`config.mk`:
```
export PLATFORM = asap7
export DESIGN_NAME = mvma_seq_ctrl_flat
export DESIGN_NICKNAME = d
export VERILOG_FILES = /design/src/rtl/mvma_seq_ctrl_if.sv /design/src/rtl/mvma_seq_ctrl.sv /design/src/flat_wrapper.sv
export SDC_FILE = /design/constraint.sdc
export NUM_CORES = 1
export LEC_CHECK = 0
export BUFFER_PORTS_ARGS = -buffer_cell BUFx4_ASAP7_75t_R
export CORE_ASPECT_RATIO = 1.25
export CORE_MARGIN = 2.5
export CORE_UTILIZATION = 55
export CORNER = TC
export CTS_CLUSTER_SIZE = 14
export DETAILED_ROUTE_END_ITERATION = 16
export PLACE_DENSITY = 0.87
export RECOVER_POWER = 50
export REMOVE_ABC_BUFFERS = 1
export SYNTH_ARGS = -nofsm -noshare
export SYNTH_HDL_FRONTEND = slang
export SYNTH_SLANG_ARGS = --single-unit
export TNS_END_PERCENT = 1
```
`constraint.sdc`:
```
# times in ps, capacitances in fF
create_clock -name clk -period 275 [get_ports clk]
set_input_delay 41.25 -clock clk [delete_from_list [all_inputs] [get_ports clk]]
set_output_delay 41.25 -clock clk [all_outputs]
set_load 1 [all_outputs]
```
`src/rtl/mvma_seq_ctrl_if.sv`:
```
// Load and result handshake bundle between the MVMA controller and its environment.
// The slave side is the controller; the master side feeds words and consumes results.
interface mvma_seq_ctrl_if;
   logic s_valid;
   logic s_ready;
   logic m_valid;
   logic m_ready;

   modport master (output s_valid, output m_ready, input s_ready, input m_valid);
   modport slave  (input s_valid, input m_ready, output s_ready, output m_valid);
endinterface

```
`src/rtl/mvma_seq_ctrl.sv`:
```
// Sequencing controller for the KxK matrix-vector multiply-accumulate datapath:
// loads M, b, x through one handshake, then computes and presents one row result at a time.
module mvma_seq_ctrl #(
   parameter int unsigned K    = 4,
   parameter int unsigned AW_M = $clog2(K*K),
   parameter int unsigned AW_V = $clog2(K)
) (
   input  logic            clk,
   input  logic            reset,
   mvma_seq_ctrl_if.slave  hs,
   output logic            wr_en_m,
   output logic            wr_en_b,
   output logic            wr_en_x,
   output logic [AW_M-1:0] addr_m,
   output logic [AW_V-1:0] addr_b,
   output logic [AW_V-1:0] addr_x,
   output logic            mac_en,
   output logic            bias_sel,
   output logic            acc_clr,
   output logic [AW_V-1:0] row_idx
);

   localparam int unsigned LAST_M = K*K - 1;
   localparam int unsigned LAST_V = K - 1;

   typedef enum logic [2:0] {LOAD_M, LOAD_B, LOAD_X, COMPUTE, DRAIN, OUTPUT} state_t;

   state_t          state, state_n;
   logic [AW_M-1:0] ld_cnt, ld_cnt_n;
   logic [AW_V-1:0] col, col_n;
   logic [AW_V-1:0] row, row_n;
   logic [1:0]      pipe, bias_pipe;
   logic            m_valid_q, acc_clr_q, clr_n;
   logic            issue, issue0, load_st, take;

   assign load_st  = (state == LOAD_M) || (state == LOAD_B) || (state == LOAD_X);
   assign hs.s_ready = load_st & ~reset;
   assign take     = hs.s_ready & hs.s_valid;
   assign wr_en_m  = take & (state == LOAD_M);
   assign wr_en_b  = take & (state == LOAD_B);
   assign wr_en_x  = take & (state == LOAD_X);

   // Issue pipeline taps and reset-qualified control outputs
   assign mac_en     = pipe[1] & ~reset;
   assign bias_sel   = bias_pipe[1] & ~reset;
   assign acc_clr    = acc_clr_q | reset;
   assign hs.m_valid = m_valid_q;
   assign row_idx    = row;

   // Next-state, counters and address generation
   always_comb begin
      state_n  = state;
      ld_cnt_n = ld_cnt;
      col_n    = col;
      row_n    = row;
      clr_n    = 1'b0;
      issue    = 1'b0;
      issue0   = 1'b0;
      addr_m   = '0;
      addr_b   = '0;
      addr_x   = '0;
      case (state)
         LOAD_M: if (take) begin
            addr_m = ld_cnt;
            if (ld_cnt == AW_M'(LAST_M)) begin
               ld_cnt_n = '0;
               state_n  = LOAD_B;
            end else ld_cnt_n = ld_cnt + 1'b1;
         end
         LOAD_B: if (take) begin
            addr_b = ld_cnt[AW_V-1:0];
            if (ld_cnt == AW_M'(LAST_V)) begin
               ld_cnt_n = '0;
               state_n  = LOAD_X;
            end else ld_cnt_n = ld_cnt + 1'b1;
         end
         LOAD_X: if (take) begin
            addr_x = ld_cnt[AW_V-1:0];
            if (ld_cnt == AW_M'(LAST_V)) begin
               ld_cnt_n = '0;
               state_n  = COMPUTE;
            end else ld_cnt_n = ld_cnt + 1'b1;
         end
         COMPUTE: begin
            issue  = 1'b1;
            issue0 = (col == '0);
            addr_m = AW_M'({row, col});
            addr_x = col;
            addr_b = row;
            if (col == AW_V'(LAST_V)) begin
               col_n   = '0;
               state_n = DRAIN;
            end else col_n = col + 1'b1;
         end
         DRAIN: begin
            // col doubles as the two-cycle drain counter
            if (col == AW_V'(1)) begin
               col_n   = '0;
               state_n = OUTPUT;
            end else col_n = col + 1'b1;
         end
         OUTPUT: if (m_valid_q && hs.m_ready) begin
            clr_n = 1'b1;
            if (row == AW_V'(LAST_V)) begin
               row_n   = '0;
               state_n = LOAD_M;
            end else begin
               row_n   = row + 1'b1;
               state_n = COMPUTE;
            end
         end
         default: state_n = LOAD_M;
      endcase
   end

   always_ff @(posedge clk) begin
      if (reset) begin
         state     <= LOAD_M;
         ld_cnt    <= '0;
         col       <= '0;
         row       <= '0;
         pipe      <= '0;
         bias_pipe <= '0;
         m_valid_q <= 1'b0;
         acc_clr_q <= 1'b1;
      end else begin
         state     <= state_n;
         ld_cnt    <= ld_cnt_n;
         col       <= col_n;
         row       <= row_n;
         pipe      <= {pipe[0], issue};
         bias_pipe <= {bias_pipe[0], issue0};
         m_valid_q <= (state_n == OUTPUT);
         acc_clr_q <= clr_n;
      end
   end

endmodule

```
`src/flat_wrapper.sv`:
```
// flat-port wrapper written by rule: the top's interface ports become plain ports
module mvma_seq_ctrl_flat 
#(
   parameter int unsigned K    = 4,
   parameter int unsigned AW_M = $clog2(K*K),
   parameter int unsigned AW_V = $clog2(K)
)
  (clk, reset, wr_en_m, wr_en_b, wr_en_x, addr_m, addr_b, addr_x, mac_en, bias_sel, acc_clr, row_idx, hs_s_valid, hs_m_ready, hs_s_ready, hs_m_valid);
  mvma_seq_ctrl_if hs_i ();
  input  logic clk;
  input  logic reset;
  output logic wr_en_m;
  output logic wr_en_b;
  output logic wr_en_x;
  output logic [AW_M-1:0] addr_m;
  output logic [AW_V-1:0] addr_b;
  output logic [AW_V-1:0] addr_x;
  output logic mac_en;
  output logic bias_sel;
  output logic acc_clr;
  output logic [AW_V-1:0] row_idx;
  input wire logic [$bits(hs_i.s_valid)-1:0] hs_s_valid;
  input wire logic [$bits(hs_i.m_ready)-1:0] hs_m_ready;
  output wire logic [$bits(hs_i.s_ready)-1:0] hs_s_ready;
  output wire logic [$bits(hs_i.m_valid)-1:0] hs_m_valid;
  assign hs_i.s_valid = hs_s_valid;
  assign hs_i.m_ready = hs_m_ready;
  assign hs_s_ready = hs_i.s_ready;
  assign hs_m_valid = hs_i.m_valid;
  mvma_seq_ctrl #(.K(K), .AW_M(AW_M), .AW_V(AW_V)) u_core (.clk(clk), .reset(reset), .hs(hs_i), .wr_en_m(wr_en_m), .wr_en_b(wr_en_b), .wr_en_x(wr_en_x), .addr_m(addr_m), .addr_b(addr_b), .addr_x(addr_x), .mac_en(mac_en), .bias_sel(bias_sel), .acc_clr(acc_clr), .row_idx(row_idx));
endmodule
```
== Word-level counts from Yosys, hierarchy flattened ==
Cells that the tools add are included.

* Bits in registers: 17
* Bits of input ports: 4
* Output and inout port bits: 18
* Logic and storage cells: 74

* Add/sub/neg operators: 3
* Equal/unequal tests: 13
* Multiplexer cells: 28
* Bitwise gates (word level): 10
* Reduce and logical (&&, ||, !) cells: 11

{| class="wikitable"
|+ Operators with widths
! cell !! count
|-
| 3-bit two-way mux || 9
|-
| 4-bit two-way mux || 5
|-
| 3-bit case mux with 6 select lines || 1
|-
| 4-bit case mux with 2 select lines || 2
|-
| 2-bit case mux with 2 select lines || 3
|-
| 2-bit two-way mux || 5
|-
| 3-bit equality test (second input constant) || 3
|-
| 1-bit AND || 7
|-
| 3-bit by 2-bit equality test with 1-bit output (second input constant) || 2
|-
| 2-bit by 1-bit adder with 2-bit output (second input constant) || 2
|-
| 4-bit by 1-bit adder with 4-bit output (second input constant) || 1
|-
| 2-bit equality test (second input constant) || 2
|-
| 4-bit by 2-bit equality test with 1-bit output (second input constant) || 1
|-
| 4-bit equality test (second input constant) || 1
|-
| 2-bit by 1-bit != test with 1-bit output (second input constant) || 2
|-
| 2-bit nonzero test || 2
|-
| 2-bit OR reduction || 2
|-
| 3-bit by 1-bit equality test with 1-bit output (second input constant) || 1
|-
| 3-bit zero test || 1
|-
| 1-bit two-way mux || 3
|-
| 3-bit AND reduction || 1
|-
| 2-bit by 1-bit equality test with 1-bit output (second input constant) || 1
|-
| 2-bit zero test || 1
|-
| 1-bit logical OR || 2
|-
| other kinds (4) || 5
|}

== Depth between registers and ports, before layout ==
Gate-level depths: netlist of the first run.

* Word-level depth: 8
* Gate-level depth with buffers: 6
* Mapped depth without buffers: 5

== Worst setup path after synthesis of the first run ==
OpenSTA, ideal clock, no wires.

* Path kind: register to output
* Start point: register u_core.state[1]
* End point: output port addr_b[0]
* Arrival time: 208.8 ps
* Data required time: 233.8 ps
* Slack: 25.0 ps
* Cell stages (with the launch flop): 6
* Buffers on the path: 1
* Cell sequence: DFFHQNx1 BUFx12f NOR2x2 OR4x2 NOR2x1 AO32x1

* Longest elaborated chain between the ends: 7
* Elaborated cells between the ends (all ways): 10
* Those cells by class: eq/ne: 3; mux: 2; bitwise: 2; reduce/logical: 3

{| class="wikitable"
|+ RTL lines
! what !! line !! source
|-
| start: declaration || mvma_seq_ctrl.sv:28 || <nowiki>state_t state, state_n;</nowiki>
|-
| start signal: assignment || mvma_seq_ctrl.sv:127 || <nowiki>state <= state_n;</nowiki>
|-
| 3-bit by 1-bit equality test with 1-bit output or 3-bit zero test (tied branches) || mvma_seq_ctrl.sv:36, mvma_seq_ctrl.sv:62 ||
|-
| 1-bit logical OR (2 in a row) || mvma_seq_ctrl.sv:36 || <nowiki>assign load_st = (state == LOAD_M) || (state == LOAD_B) || (state == LOAD_X);</nowiki>
|-
| 1-bit AND || mvma_seq_ctrl.sv:37 || <nowiki>assign hs.s_ready = load_st & ~reset;</nowiki>
|-
| 1-bit AND || mvma_seq_ctrl.sv:38 || <nowiki>assign take = hs.s_ready & hs.s_valid;</nowiki>
|-
| 2-bit two-way mux || mvma_seq_ctrl.sv:70 || <nowiki>LOAD_B: if (take) begin</nowiki>
|-
| 2-bit case mux with 2 select lines (*) || mvma_seq_ctrl.sv:62 || <nowiki>case (state)</nowiki>
|-
| end: declaration || flat_wrapper.sv:16 || <nowiki>output logic [AW_V-1:0] addr_b;</nowiki>
|}

Every way passes the cells marked *; elsewhere a longest branch is shown, timed or not.

== Worst setup path in the final report of the first run ==
* Start point: register u_core.state[1]
* End point: output port addr_m[2]

* Longest elaborated chain between the ends: 7
* Elaborated cells between the ends (all ways): 10
* Those cells by class: eq/ne: 3; mux: 2; bitwise: 2; reduce/logical: 3

{| class="wikitable"
|+ RTL lines
! what !! line !! source
|-
| 3-bit by 1-bit equality test with 1-bit output or 3-bit zero test (tied branches) || mvma_seq_ctrl.sv:36, mvma_seq_ctrl.sv:62 ||
|-
| 1-bit logical OR (2 in a row) || mvma_seq_ctrl.sv:36 ||
|-
| 1-bit AND || mvma_seq_ctrl.sv:37 ||
|-
| 1-bit AND || mvma_seq_ctrl.sv:38 ||
|-
| 4-bit two-way mux || mvma_seq_ctrl.sv:63 || <nowiki>LOAD_M: if (take) begin</nowiki>
|-
| 4-bit case mux with 2 select lines (*) || mvma_seq_ctrl.sv:62 ||
|-
| end: declaration || flat_wrapper.sv:15 || <nowiki>output logic [AW_M-1:0] addr_m;</nowiki>
|}

Marked as above.

==> flow_summary_export.csv, run 1 <==
group,metric,value,unit
status,status,"complete, but fails checks",
status,violations,"negative setup slack",
synthesis,async_reset_ff_share,0,%
worst_hold_path,hold_depth,2,
synthesis,synth_cells,120,
route,final_antenna_net_count,0,
floorplanning,boundaryPins,22,
setup_path,cp.required,234,ps
cells_and_area,final_cell_mix,"17 x DFFHQNx1, 14 x BUFx4, 13 x NOR2x1, 11 x INVx1, 11 x BUFx3",
timing,finClkSkew,4.452,ps
cells_and_area,area_delta_synth_final,31.88,%
route,drc,0,
setup_path,critPathMaxFanout,3,
route,drt_iter0_drc,26,
setup_path,slowest_stage,"DFFHQNx1",
cells_and_area,final_common_cell,"DFFHQNx1",
clock_network,numCtsBuffers,3,
clock_network,insertion_delay,46,ps
clock_network,ctsHoldBuffers,0,
synthesis,ys_ff_latch,17,
grt,grt_overflow_total,0,
cells_and_area,drive_gt1_share,44.08,%
setup_path,cpLargestDelayFamily,"flip-flops",
worst_hold_path,hp-class,"primary input to register",
timing,worstMarginPinSlew,75.44,ps
timing,setup_slack,-28.83,ps
cells_and_area,num-nets-final,157,
clock_network,clock-root-buffer,"BUFx2",
synthesis,yosys.area.top_type,"DFFHQNx1",
cells_and_area,antenna_cells,0,
timing,max_freq,3.291,GHz
synthesis,yosysTopAreaCellShare,32.26,%
timing,fin_setup_tns,-210.6,ps
timing,slew_headroom,76.42,%
synthesis,syn-cell-area,15.37,um2
power_and_ir_drop,power_density,6770,mW/mm2
grt,grt_pass1_vias,1138,
floorplanning,die_w,9.727,um
floorplanning,die_h,10.91,um
setup_path,r2r_cells,7,
clock_network,cts.htree.levels,1,
clock_network,cts_tree,"done",
setup_path,cp_num_buf_inv,3,
setup_path,end_kind,"primary output",
setup_path,critPathLaunchType,"register",
setup_path,critical_path_class,"register to primary output",
synthesis,post_synth.cell_area_avg,0.1281,um2
setup_path,cp.arrival,263,ps
route,post_drt_via_cell_ratio,6.155,
floorplanning,fp.coreArea,26.33,um2
cells_and_area,design_area,20.27,um2
power_and_ir_drop,ir_drop,3.781,mV
grt,grt.total_usage,4.012,%
setup_path,critPathMaxStageDelay,71,ps
flow_run,timing.max_cap.violations,0,
timing,rsz0062_at_grt,"yes",
place,dp_hpwl,260.7,um
route,wirelength,349,um
power_and_ir_drop,power.total,0.0001372,W
timing,hold_viol,0,
floorplanning,dieArea,106.1,um2
floorplanning,rows,21,
place,dpl_cell_area,18.44,um2
synthesis,ys_warn_count,1,
setup_path,crit_chain,"BUFx6f > NAND3x2 > OR3x1 > INVx1 > AO32x1 > BUFx4",
clock_network,clock-sinks,17,
clock_network,clk_pin_slew_worst_paths,33,ps
route,wire_per_inst,1.799,um
timing,finalCritPeriodShare,110.5,%
place,place_congestion,0.5244,
synthesis,synthTopCellsByArea,"DFFHQNx1 32%, NOR2x1 8.5%, AND3x1 5.7%",
setup_path,critical_path_depth,6,
place,portBuffers,21,
cells_and_area,final_util,76.97,%
route,drt-pass1-iter-count,2,
timing,setup_violations,11,
grt,grt_max_degree,17,
clock_network,clockBufferDepth,2,
synthesis,synth_cell_types,35,
synthesis,seq_area_frac_synth,32.26,%
floorplanning,start_util,58.36,%
synthesis,synthFlopType,"DFFHQNx1",
grt,grt_pass1_wl,551,um
timing,layout_min_cycle_time,303.8,ps
route,vias,1194,
timing,drv_slew,0,
power_and_ir_drop,p_leak,23.08,nW
-- report_power, final --
part	total, W	internal, W	switching [W]	leakage, nW
sequential	0.0000744	0.0000734	0.000000960	3.73
combinational	0.0000120	0.00000646	0.00000554	18.8
clock	0.0000508	0.0000265	0.0000243	0.512
total	0.000137	0.000106	0.0000308	23.1
-- cells in the mapped netlist (2+ instances only) --
library cell   n
AOI21x1        2
OAI21x1        2
AO32x1         3
NAND2x1        8
OR2x2          2
AO21x1         7
OR5x1          2
BUFx2          2
DFFHQNx1      17
OR3x1          6
AND3x1        10
NAND3x1        2
XNOR2x2        2
BUFx6f         4
AND2x2         5
INVx1         11
OA21x2         3
NOR2x1        15
-- sequential cells by signal (all words and copies together) (netlist names) --
| register | count |
|---|---|
| u_core.acc_clr_q | 1 |
| u_core.row_idx | 2 |
| u_core.ld_cnt | 4 |
| u_core.bias_pipe | 2 |
| u_core.hs.m_valid | 1 |
| u_core.pipe | 2 |
| u_core.state | 3 |
| u_core.col | 2 |
-- stage by stage --
stage | setup WS (ps) | hold WS (ps) | cells
after floorplan | -12.84 | 35.96 | 112
after global placement | 17.91 | 48.53 | 184
after detailed placement | 14.63 | 49.05 | 184
after CTS | -29.31 | 14.29 | 193
after global routing | -36.29 | 11.40 | 194
final | -28.83 | 14.39 | 194
-- final timing paths --
kind                                                 start                              to  slack, ps
worst min-delay path                                 reset  u_core.row_idx[1]$_SDFFE_PP0P_         14
worst min register to register   u_core.pipe[0]$_SDFF_PP0_       u_core.pipe[1]$_SDFF_PP0_         48
worst max-delay path            u_core.state[1]$_SDFF_PP0_                       addr_m[2]        -29
worst max register to register  u_core.state[1]$_SDFF_PP0_    u_core.hs.m_valid$_SDFF_PP0_          5
-- layout make-up --
| type | instances | area [um2] |
|---|---|---|
| fillers | 127 | 6.065 |
| multi-input cells | 83 | 9.171 |
| repair buffers | 36 | 3.907 |
| flip-flops and latches | 17 | 4.957 |
| inverters | 12 | 0.5832 |
| well taps | 42 | 1.225 |
| clock buffers | 4 | 0.4228 |
-- what timing repair did --
| action | CTS | global route |
|---|---|---|
| resized for setup | 17 | 3 |
| gates cloned | 0 | 0 |
| setup buffers | 5 | 1 |
| pin swaps | 8 | 5 |
| endpoints found under the hold margin | 0 | 0 |
| endpoints found under the setup margin | 10 | 13 |
-- worst reg2reg max path, stage by stage, from the launching register on --
cell and delay [ps]:
DFFHQNx1 72, BUFx6f 27, BUFx12f 20, INVx5 9
OR5x1 59, OA22x2 37, AND4x2 21, AOI211x1 14
-- per-layer routing --
layer,wire length (um),GRT usage (%),vias to the layer above,part of all wire [%]
M6,0,0,0,0
M5,9,1.276,0,2.6
M1,-,-,466,-
M4,47,2.609,16,13
M3,180,8.457,74,52
M2,111,7.106,638,32
M7,0,0,-,0
-- logic make-up after synthesis --
family,synth area share [%]
simple gates,37.57
compound gates,15.09
buf+inv,10.82
flops,32.26
xor+xnor,4.269
Power figures use the tool's default switching activity.
==> run 2: changes to the inputs <==
==> constraint.sdc (replaced) <==
# times in ps, capacitances in fF
create_clock -name clk -period 275 [get_ports clk]
set_input_delay 55 -clock clk [delete_from_list [all_inputs] [get_ports clk]]
set_output_delay 55 -clock clk [all_outputs]
set_load 1 [all_outputs]
==> run 2 against run 1 <==
  * The run still ends with negative setup slack unresolved
  * Clock power shrank 1%
  * Non-clock buffer count grew 5
  * First-iteration DRC count grew 35%
  * Via count grew 5.9%
  * Maximum frequency shrank 3.6%
  * Core utilization grew 1.7 points
  * Clock skew shrank 0.83 ps
  * Largest cell class unchanged
==> flow_summary_export.csv, run 2 (synthesized netlist as in run 1, its figures left out) <==
group,metric,value,unit
status,status,"complete, but fails checks",
status,violations,"negative setup slack",
route,vias,1265,
route,wirelength,364,um
grt,grt_pass1_wl,574,um
place,portBuffers,21,
cells_and_area,nFillCells,108,
clock_network,clockBufferDepth,2,
timing,setup_violations,12,
grt,grt_pass1_vias,1186,
place,dp_hpwl,276.5,um
route,m2Wirelength,106,um
setup_path,critPathMaxFanout,4,
cells_and_area,antenna_cells,0,
worst_hold_path,min_to,"u_core.state[2]$_SDFF_PP0_",
floorplanning,fp.coreArea,26.33,um2
setup_path,cp.required,220,ps
grt,grt_overflow_total,0,
setup_path,r2r_cells,7,
timing,hold_viol,0,
power_and_ir_drop,ir_drop,3.315,mV
route,drc,0,
route,wire_per_inst,1.829,um
cells_and_area,num-nets-final,162,
flow_run,timing.max_cap.violations,0,
place,place_congestion,0.5332,
timing,finClkSkew,3.626,ps
cells_and_area,final_common_cell,"DFFHQNx1",
power_and_ir_drop,power_density,6646,mW/mm2
setup_path,critical_path_class,"register to primary output",
power_and_ir_drop,pwr-share-comb,9.7,%
power_and_ir_drop,power.internal,0.0001071,W
timing,max_freq,3.174,GHz
route,highest_layer,"M5",
clock_network,numCtsBuffers,3,
power_and_ir_drop,clock_power_share,36.5,%
clock_network,clk_pin_slew_worst_paths,31,ps
power_and_ir_drop,p_switching,0.00003059,W
worst_hold_path,hold_depth,3,
clock_network,insertion_delay,45,ps
cells_and_area,largest_register_ffs,4,
setup_path,cp.arrival,260,ps
clock_network,cts.htree.levels,1,
floorplanning,start_util,58.36,%
route,dr_wl_m3,188,um
route,drt_iter0_drc,35,
clock_network,ctsHoldBuffers,0,
cells_and_area,area_delta_synth_final,34.82,%
power_and_ir_drop,p_leak,23.93,nW
cells_and_area,drive_gt1_share,46.50,%
grt,grt_max_degree,13,
floorplanning,die_w,9.727,um
timing,drv_slew,0,
route,wl_m4,56,um
power_and_ir_drop,sw_frac_of_total,22.22,%
setup_path,critPathLaunchType,"register",
setup_path,end_kind,"primary output",
floorplanning,die_h,10.91,um
place,post-place-cells,186,
timing,setup_slack,-40.09,ps
cells_and_area,final_cell_mix,"17 x DFFHQNx1, 14 x NOR2x1, 14 x BUFx4, 11 x BUFx3, 10 x INVx1",
clock_network,clock-root-buffer,"BUFx2",
timing,worstMarginPinSlew,73.93,ps
clock_network,cts_tree,"done",
timing,slew_headroom,76.90,%
floorplanning,dieArea,106.1,um2
clock_network,clock-sinks,17,
floorplanning,rows,21,
timing,rsz0062_at_grt,"yes",
floorplanning,boundaryPins,22,
route,final_antenna_net_count,0,
timing,layout_min_cycle_time,315.1,ps
worst_hold_path,min_from,"reset",
setup_path,regToRegSetupSlack,3,ps
setup_path,rr_startpoint,"u_core.state[1]$_SDFF_PP0_",
place,pre_cts_ws,-1.180,ps
worst_hold_path,hp-class,"primary input to register",
cells_and_area,final_util,78.68,%
grt,grt.total_usage,4.134,%
cells_and_area,top_regs,"u_core.ld_cnt (4), u_core.state (3)",
route,drt-pass1-iter-count,3,
timing,finalCritPeriodShare,114.6,%
setup_path,r2r_end,"u_core.hs.m_valid$_SDFF_PP0_",
route,post_drt_via_cell_ratio,6.357,
cells_and_area,largest_register,"u_core.ld_cnt",
power_and_ir_drop,seqPwrFrac,53.8,%
cells_and_area,final_cells,199,
-- run 2: cell count changes in the layout (fill, tap and decap cells not counted) --
cell,previous run,this run
BUFx6f,3,6
BUFx2,3,5
BUFx12f,1,0
BUFx4f,7,8
INVx1,11,10
INVx2,0,1
NAND2x1,7,6
NAND2x2,1,2
NOR2x1,13,14
NOR2x2,3,2
-- run 2: power by group through the flow --
stage / combinational [W] / sequential, W / clock (W)
CTS: 0.0000134 / 0.0000741 / 0.0000505
global placement: 0.0000123 / 0.0000773 / 0
detailed placement: 0.0000124 / 0.0000773 / 0
finish: 0.0000134 / 0.0000741 / 0.0000503
floorplan: 0.00000535 / 0.0000775 / 0
global route: 0.0000138 / 0.0000740 / 0.0000527
-- run 2: metrics by stage --
stage	hold WS [ps]	total power (W)	setup TNS, ps	cell area (um2)
floorplan	47.69	0.00008289	-110.9	14.29
global placement	48.41	0.00008960	0	18.74
detailed placement	49.00	0.00008968	-1.180	18.74
CTS	42.58	0.0001380	-326.0	20.72
global route	41.78	0.0001405	-438.1	20.72
finish	43.07	0.0001377	-369.6	20.72
-- run 2: layout make-up --
cell class	instances	area (um2)	area share, %
Multi-Input combinational cell	83	9.171	44.26
Sequential cell	17	4.957	23.93
Timing Repair Buffer	41	4.345	20.97
Tap cell	42	1.225	5.911
Inverter	12	0.5978	2.885
Clock buffer	4	0.4228	2.041
-- run 2: critical path, stage by stage, from the launching register on --
cell,delay [ps]
DFFHQNx1,72
NOR2x2,16
OR4x2,58
NOR2x1,20
AO32x1,29
BUFx4f,19
-- run 2: timing repair --
item                                    CTS  global route
resized for setup                        20             2
endpoints found under the setup margin   12            13
setup buffers                             9             0
pin swaps                                11             2
-- run 2: routing by layer --
| layer | global-route usage, % | vias up |
|---|---|---|
| M1 | - | 477 |
| M2 | 7.046 | 660 |
| M3 | 9.154 | 112 |
| M4 | 2.497 | 16 |
| M5 | 1.238 | 0 |
| M6 | 0 | 0 |
| M7 | 0 | - |
-- run 2: worst max-delay path by stage --
stage / start / end
2_1_floorplan: u_core.state[2]$_SDFF_PP0_ / addr_b[0]
3_3_place_gp: hs_s_valid / addr_b[0]
3_5_place_dp: hs_s_valid / addr_b[0]
4_1_cts: u_core.state[0]$_SDFF_PP0_ / addr_b[1]
5_1_grt: u_core.state[0]$_SDFF_PP0_ / addr_b[1]
6_report: u_core.state[0]$_SDFF_PP0_ / addr_b[1]
==> run 3: changes to the inputs <==
SKIP_CTS_REPAIR_TIMING = 1   (was not set)
clock period = 330 ps   (was 275 ps; I/O delays follow)
==> run 3 against run 2 <==
  * The run still ends with negative setup slack unresolved
  * Routed wire length is 9.6% lower
  * Final area is 6.0% lower
  * Sequential share of layout area up 1.5 points
  * First-iteration DRC count up 37%
  * Clock skew fell by 0.31 ps
  * Cell count shrank 3.0%
  * Die area unchanged
  * Critical path type unchanged
==> flow_summary_export.csv, run 3 (synthesized netlist as in run 1, its figures left out) <==
group,metric,value,unit
status,status,"complete, but fails checks",
status,violations,"negative setup slack",
clock_network,cts.htree.levels,1,
route,wl_m4,46,um
route,m2Wirelength,105,um
cells_and_area,largest_register,"u_core.ld_cnt",
place,place_congestion,0.5283,
clock_network,insertion_delay,45,ps
floorplanning,boundaryPins,22,
setup_path,cpLargestDelayFamily,"simple AND/OR/NAND/NOR gates",
power_and_ir_drop,power_density,5319,mW/mm2
worst_hold_path,hold_depth,1,
place,dpl_cell_area,18.36,um2
timing,finClkSkew,3.311,ps
cells_and_area,top_regs,"u_core.ld_cnt (4), u_core.state (3)",
power_and_ir_drop,p_leak,20.97,nW
setup_path,r2r_cells,6,
clock_network,clock-root-buffer,"BUFx2",
route,final_antenna_net_count,0,
timing,setup_violations,1,
setup_path,crit_chain,"NOR2x2 > OR4x2 > NOR2x1 > AO32x1 > BUFx4f",
place,portBuffers,21,
timing,hold_viol,0,
grt,grt_pass1_wl,524,um
power_and_ir_drop,ir_drop,3.424,mV
route,drt-pass1-iter-count,3,
setup_path,r2r_end,"u_core.hs.m_valid$_SDFF_PP0_",
timing,slew_headroom,76.73,%
cells_and_area,drive_gt1_share,41.72,%
floorplanning,die_w,9.727,um
cells_and_area,design_area,19.48,um2
setup_path,cp.required,264,ps
setup_path,cp.arrival,266,ps
setup_path,cp-startpoint,"u_core.state[1]$_SDFF_PP0_",
cells_and_area,final_util,73.98,%
grt,grt.total_usage,3.699,%
cells_and_area,largest_register_ffs,4,
grt,grt_overflow_total,0,
route,vias,1189,
timing,worstMarginPinSlew,74.46,ps
clock_network,clockBufferDepth,2,
cells_and_area,antenna_cells,0,
clock_network,clk_pin_slew_worst_paths,29,ps
timing,finalCritPeriodShare,100.6,%
floorplanning,dieArea,106.1,um2
timing,setup_slack,-2.070,ps
route,drc,0,
route,post_drt_via_cell_ratio,6.161,
setup_path,rr_startpoint,"u_core.state[1]$_SDFF_PP0_",
timing,drv_slew,0,
setup_path,critPathLaunchType,"register",
flow_run,timing.max_cap.violations,0,
floorplanning,fp.coreArea,26.33,um2
route,wire_per_inst,1.705,um
route,wirelength,329,um
clock_network,numCtsBuffers,3,
setup_path,end_kind,"primary output",
place,pre_cts_ws,22.61,ps
cells_and_area,num-nets-final,156,
floorplanning,start_util,58.36,%
floorplanning,rows,21,
floorplanning,die_h,10.91,um
place,dp_hpwl,265.8,um
timing,rsz0062_at_grt,"yes",
setup_path,critPathMaxFanout,4,
worst_hold_path,hp-class,"register to register",
clock_network,clock-sinks,17,
route,drt_iter0_drc,48,
route,dr_wl_m3,172,um
worst_hold_path,min_to,"u_core.bias_pipe[1]$_SDFF_PP0_",
timing,layout_min_cycle_time,332.1,ps
grt,grt_max_degree,16,
clock_network,cts_tree,"done",
setup_path,critical_path_class,"register to primary output",
cells_and_area,final_cell_mix,"17 x BUFx4, 17 x DFFHQNx1, 14 x NOR2x1, 13 x BUFx3, 11 x INVx1",
setup_path,cp_num_buf_inv,1,
setup_path,regToRegSetupSlack,54,ps
setup_path,slowest_stage,"DFFHQNx1",
setup_path,critPathMaxStageDelay,76,ps
timing,max_freq,3.011,GHz
grt,grt_pass1_vias,1121,
worst_hold_path,min_from,"u_core.bias_pipe[0]$_SDFF_PP0_",
cells_and_area,area_delta_synth_final,26.76,%
==> run 3: changes by cell type in the layout (fill, tap and decap cells not counted), sizes merged <==
cell / before / now
BUF: 45 / 39
==> run 3: worst max path at each step <==
stage	end	slack, ps	cells after the start
2_1_floorplan	addr_b[0]	17	4
3_3_place_gp	addr_b[0]	30	6
3_5_place_dp	addr_b[0]	23	6
4_1_cts	addr_b[0]	-19	5
5_1_grt	addr_b[1]	-10	5
6_report	addr_b[1]	-2	5
==> run 3: stage by stage <==
step	total power [W]	setup TNS (ps)	cells	hold slack [ps]
detailed placement	0.00007371	0	183	49.32
finish	0.0001036	-2.070	193	48.34
CTS	0.0001025	-54.14	187	48.85
global placement	0.00007365	0	183	48.76
floorplan	0.00006908	0	112	47.69
global route	0.0001064	-25.92	193	50.62
==> run 3: layout make-up <==
class                   count  area, um2
multi-input cells          83      8.938
fillers                   141      6.853
flip-flops and latches     17      4.957
repair buffers             35      3.485
well taps                  42      1.225
inverters                  12     0.5832
clock buffers               4     0.2916
==> run 3: power breakdown <==
part / total (W) / leakage, nW / internal, W / switching [W]
Combinational: 0.0000101 / 17.0 / 0.00000564 / 0.00000446
Clock: 0.0000313 / 0.273 / 0.0000124 / 0.0000189
Sequential: 0.0000622 / 3.73 / 0.0000612 / 0.000000941
==> run 3: worst register-to-register path, stage by stage (launching register included) <==
cell and delay (ps):
DFFHQNx1 76, BUFx3 38, OR2x6 28, AND5x2 52, AO21x1 23, AND4x2 40, AOI211x1 14
==> run 3: per-layer routing <==
| layer | part of all wire, % | vias to the layer above | global-route usage (%) |
|---|---|---|---|
| M6 | 0 | 0 | 0 |
| M5 | 1.5 | 0 | 0.6754 |
| M3 | 52 | 84 | 7.870 |
| M1 | - | 465 | - |
| M4 | 14 | 13 | 2.609 |
| M7 | 0 | - | 0 |
| M2 | 32 | 627 | 6.722 |
